$ cat src/rtl/pc_gen.sv
// pc_gen: fetch program counter with a direct-mapped BTB and a redirect held across backend stalls
module pc_gen #(
  parameter int ADDR_W = 32,
  parameter logic [ADDR_W-1:0] RESET_PC = '0,
  parameter int BTB_DEPTH = 16
) (
  input  logic              clk,
  input  logic              rst,
  input  logic              stall_hard,
  input  logic              stall_fetch,
  input  logic              ex_redir,
  input  logic [ADDR_W-1:0] ex_target,
  input  logic              id_redir,
  input  logic [ADDR_W-1:0] id_target,
  input  logic              upd_valid,
  input  logic [ADDR_W-1:0] upd_pc,
  input  logic [ADDR_W-1:0] upd_target,
  input  logic              upd_taken,
  output logic [ADDR_W-1:0] pc_o,
  output logic              pred_taken_o,
  output logic              redir_pending_o
);
  localparam int IDX_W = $clog2(BTB_DEPTH);
  localparam int TAG_W = ADDR_W - IDX_W - 2;
  logic [ADDR_W-1:0] pc_q, pc_n, pend_tgt;
  logic pred_q, pred_n, pend_v, pend_ex, hit, redir, upd_match, unused_lsb;
  logic [BTB_DEPTH-1:0] btb_v;
  logic [TAG_W-1:0] btb_tag [BTB_DEPTH];
  logic [ADDR_W-1:0] btb_tgt [BTB_DEPTH];
  logic [IDX_W-1:0] idx, upd_idx;
  assign idx = pc_q[IDX_W+1:2];
  assign upd_idx = upd_pc[IDX_W+1:2];
  assign hit = btb_v[idx] && btb_tag[idx] == pc_q[ADDR_W-1:IDX_W+2];
  assign upd_match = btb_tag[upd_idx] == upd_pc[ADDR_W-1:IDX_W+2];
  assign unused_lsb = ^upd_pc[1:0];
  assign redir = ex_redir || id_redir || pend_v;
  assign pc_o = pc_q;
  assign pred_taken_o = pred_q;
  assign redir_pending_o = pend_v;
  always_comb begin
    pc_n = stall_hard ? pc_q : ex_redir ? ex_target : id_redir ? id_target :
           pend_v ? pend_tgt : stall_fetch ? pc_q : hit ? btb_tgt[idx] : pc_q + ADDR_W'(4);
    pred_n = (stall_hard || (stall_fetch && !redir)) ? pred_q : !redir && hit;
  end
  always_ff @(posedge clk) begin
    if (rst) begin
      pc_q <= RESET_PC;
      pred_q <= 1'b0;
    end else begin
      pc_q <= pc_n;
      pred_q <= pred_n;
    end
  end
  // An EX redirect held during a stall must not be displaced by a later, older-path ID redirect
  always_ff @(posedge clk) begin
    if (rst) begin
      pend_v <= 1'b0;
      pend_ex <= 1'b0;
      pend_tgt <= '0;
    end else if (stall_hard) begin
      if (ex_redir) begin
        pend_v <= 1'b1;
        pend_ex <= 1'b1;
        pend_tgt <= ex_target;
      end else if (id_redir && !(pend_v && pend_ex)) begin
        pend_v <= 1'b1;
        pend_ex <= 1'b0;
        pend_tgt <= id_target;
      end
    end else begin
      pend_v <= 1'b0;
      pend_ex <= 1'b0;
    end
  end
  always_ff @(posedge clk) begin
    if (rst) btb_v <= '0;
    else if (upd_valid && upd_taken) btb_v[upd_idx] <= 1'b1;
    else if (upd_valid && upd_match) btb_v[upd_idx] <= 1'b0;
  end
  always_ff @(posedge clk) begin
    if (upd_valid && upd_taken) begin
      btb_tag[upd_idx] <= upd_pc[ADDR_W-1:IDX_W+2];
      btb_tgt[upd_idx] <= upd_target;
    end
  end
endmodule

$ cat config.mk
export PLATFORM = asap7
export DESIGN_NAME = pc_gen
export DESIGN_NICKNAME = d
export VERILOG_FILES = /design/src/rtl/pc_gen.sv
export SDC_FILE = /design/constraint.sdc
export NUM_CORES = 1
export LEC_CHECK = 0
export CAP_MARGIN = 20
export CORE_UTILIZATION = 30
export CORNER = BC
export DETAILED_ROUTE_END_ITERATION = 12
export DONT_BUFFER_PORTS = 1
export PLACE_DENSITY = 0.45
export SYNTH_ARGS = -nofsm -noshare
export SYNTH_HDL_FRONTEND = slang
export SYNTH_SLANG_ARGS = --single-unit
$ cat constraint.sdc
# times in ps, capacitances in fF
create_clock -name clk -period 380 [get_ports clk]
set_input_delay 19 -clock clk [delete_from_list [all_inputs] [get_ports clk]]
set_output_delay 19 -clock clk [all_outputs]
set_load 2 [all_outputs]
==> results.sh, run 1 <==
export IMPL_vias=63500
export IMPL_initial_core_util_pct=30.2
export IMPL_ant_nets=0
export IMPL_setup_slack_ps=-40.9
export IMPL_peakVddDrop_uv=7020
export IMPL_htreeDepth=2
export IMPL_synth_top_area_share_pct=37.6
export IMPL_powerDensity_nw_per_um2=16100
export IMPL_ys_top_cells_by_area="DFFHQNx1 (38%), AO21x1 (13%), OA211x2 (10%)"
export IMPL_clockBufferDepth=3
export IMPL_worstSkewPairLatency_ps=82
export IMPL_postSynthCellCount=6619
export IMPL_cp_common_cell="BUFx12f"
export IMPL_io_pins=170
export IMPL_finalCritPeriodShare_pct=111
export IMPL_yosysTopAreaCell="DFFHQNx1"
export IMPL_core_um2=2610
export IMPL_setup_worst_path_start_class="flip-flop"
export IMPL_endpoint_kind="flip-flop"
export IMPL_synth_most_common_cell="AO21x1"
export IMPL_grt_overflow=0
export IMPL_final_area_um2=900
export IMPL_status="finished with violations"
export IMPL_antenna_cells=0
export IMPL_grt_pass1_wl_mm=36.7
export IMPL_final_util_pct=34.5
export IMPL_synth_distinct_cells=34
export IMPL_yosys_warnings=1
export IMPL_fp_dieW_um=53.2
export IMPL_final_setup_viol_count=53
export IMPL_num_fill_cells=12700
export IMPL_clock_sinks=1015
export IMPL_clk_pin_slew_ps=14
export IMPL_cp_slowest_cell="DFFHQNx3"
export IMPL_synthArstFlopShare_pct=0
export IMPL_firstDrtPassIters=5
export IMPL_tightest_slew_ps=325
export IMPL_maxSlewViolCount=20
export IMPL_required_ps=446
export IMPL_vias_per_cell=8.07
export IMPL_ys_seq_elements=1015
export IMPL_leakage_nw=583
export IMPL_finalHoldViolCount=0
export IMPL_drc_errors=0
export IMPL_dp_hpwl_mm=16.6
export IMPL_yosysSeqAreaShare_pct=37.6
export IMPL_portBuffers=0
export IMPL_gp_congestion=0.583
export IMPL_crit_type="reg -> reg"
export IMPL_max_slew_margin_pct=-1.41
export IMPL_ys_top_cells_by_count="AO21x1 (1,163), DFFHQNx1 (1,015), NOR2x1 (798)"
export IMPL_hold_path_class="in -> reg"
export IMPL_max_cap_viol_count=0
export IMPL_track_usage_pct=10.8
export IMPL_violations="max-slew violations, negative setup slack"
export IMPL_layout_nets=7393
export IMPL_drt_total_wl_mm=26.7
export IMPL_grt_max_degree=326
export IMPL_synth_area_um2=787
export IMPL_arrival_ps=487
export IMPL_synth_ff_type="DFFHQNx1"
export IMPL_finClkSkew_ps=9.89
export IMPL_numCtsBuffers=56
export IMPL_reg2reg_slack_ps=-41
export IMPL_rsz0062_at_grt="true"
export IMPL_synth_nets=6755
export IMPL_rows=189
export IMPL_critical_path_peak_fanout=7
export IMPL_avgSynthCellArea_um2=0.119
export IMPL_wl_per_cell_um=3.39
export IMPL_cp_slowest_stage_delay_ps=52
export IMPL_drt_initial_drc_count=1486
export IMPL_tritoncts="done"
export IMPL_ctsRootBufferMaster="BUFx16f"
export IMPL_placed_area_um2=794
export IMPL_grt_pass1_vias=54500
export IMPL_area_delta_synth_final_pct=14.4
export IMPL_fmax_mhz=2380
export IMPL_die_height_um=53.2
export IMPL_path_cells="BUFx6f, BUFx12f, BUFx12f, BUFx6f, OA211x2, OR3x1, AND3x2, OAI21x1, AND4x1, AND5x2, AND4x2, BUFx12f, BUFx4f, BUFx12f, BUFx6f, NAND2x1, AO221x1, AOI221x1"
export IMPL_drive_gt1_share_pct=32.8
export IMPL_dieArea_um2=2830
export IMPL_fin_crit_ps=421
[final timing paths]
check	startpoint	endpoint	cells past startpoint
min reg2reg	pc_o[1]$_SDFFE_PP0P_	pc_o[1]$_SDFFE_PP0P_	1
max	flip-flop	pc_o[1]$_SDFFE_PP0P_	18
max reg2reg	flip-flop	pc_o[1]$_SDFFE_PP0P_	18
min	rst	pc_o[1]$_SDFFE_PP0P_	3
[timing repair]
item	4_1_cts	5_1_grt
hold buffers	838	0
setup buffers	21	7
cloned	7	9
endpoints found under the setup margin	37	53
pin swaps	38	21
endpoints found under the hold margin	1015	0
[logic make-up (layout without fill, tap and decap cells)]
| group | Yosys count | in the layout | synth area share [%] |
|---|---|---|---|
| simple gates | 2269 | 2269 | 25.5 |
| xor+xnor | 44 | 44 | 0.902 |
| buf+inv | 1212 | 1895 | 9.08 |
| flops | 1015 | 1015 | 37.6 |
| compound gates | 2079 | 2079 | 26.9 |
[registers in the layout (all words and copies together) (netlist names), named ones only]
register,cells
redir_pending_o,1
pend_ex,1
btb_tgt,512
pred_taken_o,1
btb_v,16
pend_tgt,32
btb_tag,416
pc_o,32
[per-stage QoR]
step                      setup TNS, ps  hold slack [ps]  worst slack, ps  power (mW)  std cells
after detailed placement          -2282             19.4            -66.7        10.1       6884
final                             -1251             9.01            -40.9        14.5       7871
after floorplan                       0             18.5             8.50        9.63       6619
after CTS                          -431            0.237            -22.8        14.5       7853
after global placement            -2225             19.1            -60.5        10.1       6884
after global routing              -1052             6.16            -42.3        14.9       7871
[area by class of cell]
cell class / instances / area [µm²] / share of cell area, %
inverter: 584 / 25.7 / 2.86
multi-input combinational: 4392 / 421 / 46.8
tap: 569 / 16.6 / 1.84
clock inverter: 14 / 2.46 / 0.274
sequential: 1015 / 296 / 32.9
timing repair buffer: 1208 / 107 / 11.9
clock buffer: 89 / 31.0 / 3.44
[critical path: cells and delay by family (launching register included)]
| kind | cells | cell delay (ps) |
|---|---|---|
| AND/OR/NAND/NOR | 6 | 134 |
| buffers and inverters | 8 | 124 |
| AO/OA/AOI/OAI | 4 | 73 |
| flip-flops | 1 | 52 |
[where the power goes]
group / internal (mW) / total, mW / switching (mW)
registers: 5.49 / 6.27 / 0.776
clock network: 2.47 / 4.07 / 1.60
logic: 2.41 / 4.17 / 1.76
total: 10.4 / 14.5 / 4.14
[layer usage]
metal | vias to the layer above | global-route usage, % | wire [µm]
M5 | 2 | 1.51 | 554
M6 | 0 | 0 | 2
M4 | 353 | 1.94 | 1950
M1 | 23500 | - | -
M2 | 36500 | 25.9 | 11100
M3 | 3208 | 22.6 | 13100
M7 | - | 0 | 0
[placed cells by master, fill, tap and decap left out, drive strengths merged, types with 27 or more instances in the layout]
cell and instances:
AND2 199, AND3 204, AND4 27, AO21 1163
AOI211 45, BUF 1297, DFFHQN 1015, INV 594
NAND2 670, NOR2 798, OA21 83, OA211 673
OAI21 40, OR2 37, OR3 288, XNOR2 44
Power figures use the tool's default switching activity.
==> run 2, diff against run 1 <==
- HOLD_SLACK_MARGIN: unset -> 12.0
- RECOVER_POWER: unset -> 100
==> run 2 against run 1 <==
Compared with the run above: the run still ends with max-slew violations, negative setup slack unresolved; flip-flop and latch count unchanged; clock power about the same; combinational power up 1%; critical endpoint unchanged; largest cell class unchanged; largest power group unchanged.
==> results.sh, run 2 (synthesis results as in run 1) <==
export IMPL_status="finished with violations"
export IMPL_violations="max-slew violations, negative setup slack"
export IMPL_clkPwrFrac_pct=28.0
export IMPL_reg_top3="btb_tgt (512), btb_tag (416)"
export IMPL_path_cells="BUFx6f, BUFx12f, BUFx12f, BUFx6f, OA211x2, OR3x1, AND3x2, OAI21x1, AND4x1, AND5x2, AND4x2, BUFx12f, BUFx4f, BUFx12f, BUFx6f, NAND2x1, AO221x1, AOI221x1"
export IMPL_fmax_mhz=2380
export IMPL_pwr_share_seq_pct=43.1
export IMPL_cp_depth=18
export IMPL_cp_slowest_stage_delay_ps=53
export IMPL_final_common_cell="AO21x1"
export IMPL_required_ps=449
export IMPL_grt_max_degree=326
export IMPL_worstSkewPairLatency_ps=84
export IMPL_grt_pass1_wl_mm=37.1
export IMPL_crit_type="reg -> reg"
export IMPL_maxSlewViolCount=36
export IMPL_peakVddDrop_uv=7020
export IMPL_fin_crit_ps=420
export IMPL_portBuffers=0
export IMPL_highest_layer="M5"
export IMPL_drt_initial_drc_count=1379
export IMPL_firstDrtPassIters=5
export IMPL_wl_m4_mm=1.99
export IMPL_grt_overflow=0
export IMPL_hold_worst_slack_ps=25.3
export IMPL_numCtsBuffers=56
export IMPL_endpoint_kind="flip-flop"
export IMPL_power_switching_mw=4.15
export IMPL_max_cap_viol_count=0
export IMPL_final_util_pct=34.8
export IMPL_mostFrequentLayoutCells="AO21x1 (1,161), BUFx2 (1,137), DFFHQNx1 (1,011)"
export IMPL_tightest_slew_ps=393
export IMPL_critical_path_peak_fanout=7
export IMPL_dp_hpwl_mm=16.6
export IMPL_cp_slowest_cell="DFFHQNx3"
export IMPL_arrival_ps=489
export IMPL_wl_per_cell_um=3.36
export IMPL_pre_cts_ws_ps=-66.7
export IMPL_setup_worst_path_start_class="flip-flop"
export IMPL_internal_power_mw=10.4
export IMPL_grt_pass1_vias=55500
export IMPL_regMostFlops="btb_tgt"
export IMPL_initial_core_util_pct=30.2
export IMPL_whs_path_depth=5
export IMPL_antenna_cells=0
export IMPL_cp_common_cell="BUFx12f"
export IMPL_finalHoldViolCount=0
export IMPL_track_usage_pct=10.9
export IMPL_fp_dieW_um=53.2
export IMPL_core_um2=2610
export IMPL_clock_sinks=1015
export IMPL_wl_m2_mm=11.3
export IMPL_io_pins=170
export IMPL_combPwrFrac_pct=28.9
export IMPL_layout_nets=7571
export IMPL_setup_slack_ps=-40.1
export IMPL_rsz0062_at_grt="true"
export IMPL_vias=64500
export IMPL_finalCritPeriodShare_pct=111
export IMPL_drive_gt1_share_pct=34.3
export IMPL_wl_m3_mm=13.3
export IMPL_rr_worst_depth=18
export IMPL_dieArea_um2=2830
export IMPL_gp_congestion=0.583
export IMPL_leakage_nw=582
export IMPL_vias_per_cell=8.01
export IMPL_final_setup_viol_count=64
export IMPL_largest_reg_flops=512
export IMPL_die_height_um=53.2
export IMPL_clockBufferDepth=3
export IMPL_rows=189
export IMPL_drc_errors=0
export IMPL_htreeDepth=2
export IMPL_max_slew_margin_pct=-23.0
export IMPL_tritoncts="done"
export IMPL_ctsRootBufferMaster="BUFx16f"
export IMPL_powerDensity_nw_per_um2=16000
export IMPL_p_sw_share_pct=28.5
export IMPL_hold_path_class="in -> reg"
export IMPL_clk_pin_slew_ps=17
export IMPL_critPathBufInv=8
export IMPL_finClkSkew_ps=11.5
export IMPL_area_delta_synth_final_pct=15.5
export IMPL_drt_total_wl_mm=27.0
export IMPL_cpLargestDelayFamily="simple AND/OR/NAND/NOR gates"
export IMPL_ant_nets=0
-- run 2: cell types whose count changed in the layout (fill, tap and decap cells not counted), moves of 4 or more --
cell,previous run,this run
BUFx24,63,59
AND2x4,11,5
AND4x1,16,22
AND2x2,188,194
BUFx3,207,139
BUFx2,847,1137
AND4x2,11,5
BUFx12f,19,27
BUFx6f,118,72
-- run 2: timing repair --
item / in CTS / in global routing
hold buffers: 1012 / 0
pin swaps: 38 / 28
setup buffers: 21 / 9
endpoints found under the hold margin: 1015 / 0
setup endpoints to repair: 37 / 53
gates cloned: 7 / 12
-- run 2: final timing paths --
kind	slack, ps	endpoint	from
worst max-delay path	-40	pc_o[1]$_SDFFE_PP0P_	flip-flop
worst min-delay path	25	btb_v[15]$_SDFFE_PP0P_	upd_pc[3]
worst max register to register	-40	pc_o[1]$_SDFFE_PP0P_	flip-flop
worst min register to register	45	btb_tgt[2][30]$_DFFE_PP_	btb_tgt[2][30]$_DFFE_PP_
-- run 2: final cells by class --
class | instances | area, µm²
Multi-Input combinational cell | 4392 | 421
Timing Repair Buffer | 1386 | 115
Clock inverter | 14 | 2.46
Inverter | 584 | 25.7
Fill cell | 12800 | 1700
Clock buffer | 89 | 31.0
Sequential cell | 1015 | 296
Tap cell | 569 | 16.6
-- run 2: worst min-delay path: stages --
cell and delay [ps]:
BUFx2 15, BUFx2 24, NAND2x1 14, OR3x1 21, OA21x2 17
-- run 2: routing by layer --
metal / vias up / global-route usage (%)
M1: 23800 / -
M2: 37000 / 26.2
M3: 3296 / 22.9
M4: 378 / 1.98
M5: 0 / 1.54
M6: 0 / 0
M7: - / 0
-- run 2: through the flow --
step | TNS, ps | instance area, µm² | total power [mW] | cells
final | -1246 | 908 | 14.6 | 8049
after global routing | -1372 | 908 | 14.9 | 8049
after detailed placement | -2282 | 794 | 10.1 | 6884
after floorplan | 0 | 787 | 9.63 | 6619
after global placement | -2225 | 794 | 10.1 | 6884
after CTS | -426 | 908 | 14.5 | 8027
-- run 2: power groups by stage --
stage                     Sequential (mW)  Combinational [mW]  Clock (mW)
after global routing                 6.32                4.39        4.22
final                                6.26                4.21        4.08
after floorplan                      6.31                3.32           0
after detailed placement             6.39                3.68           0
after global placement               6.40                3.67           0
after CTS                            6.27                4.16        4.11
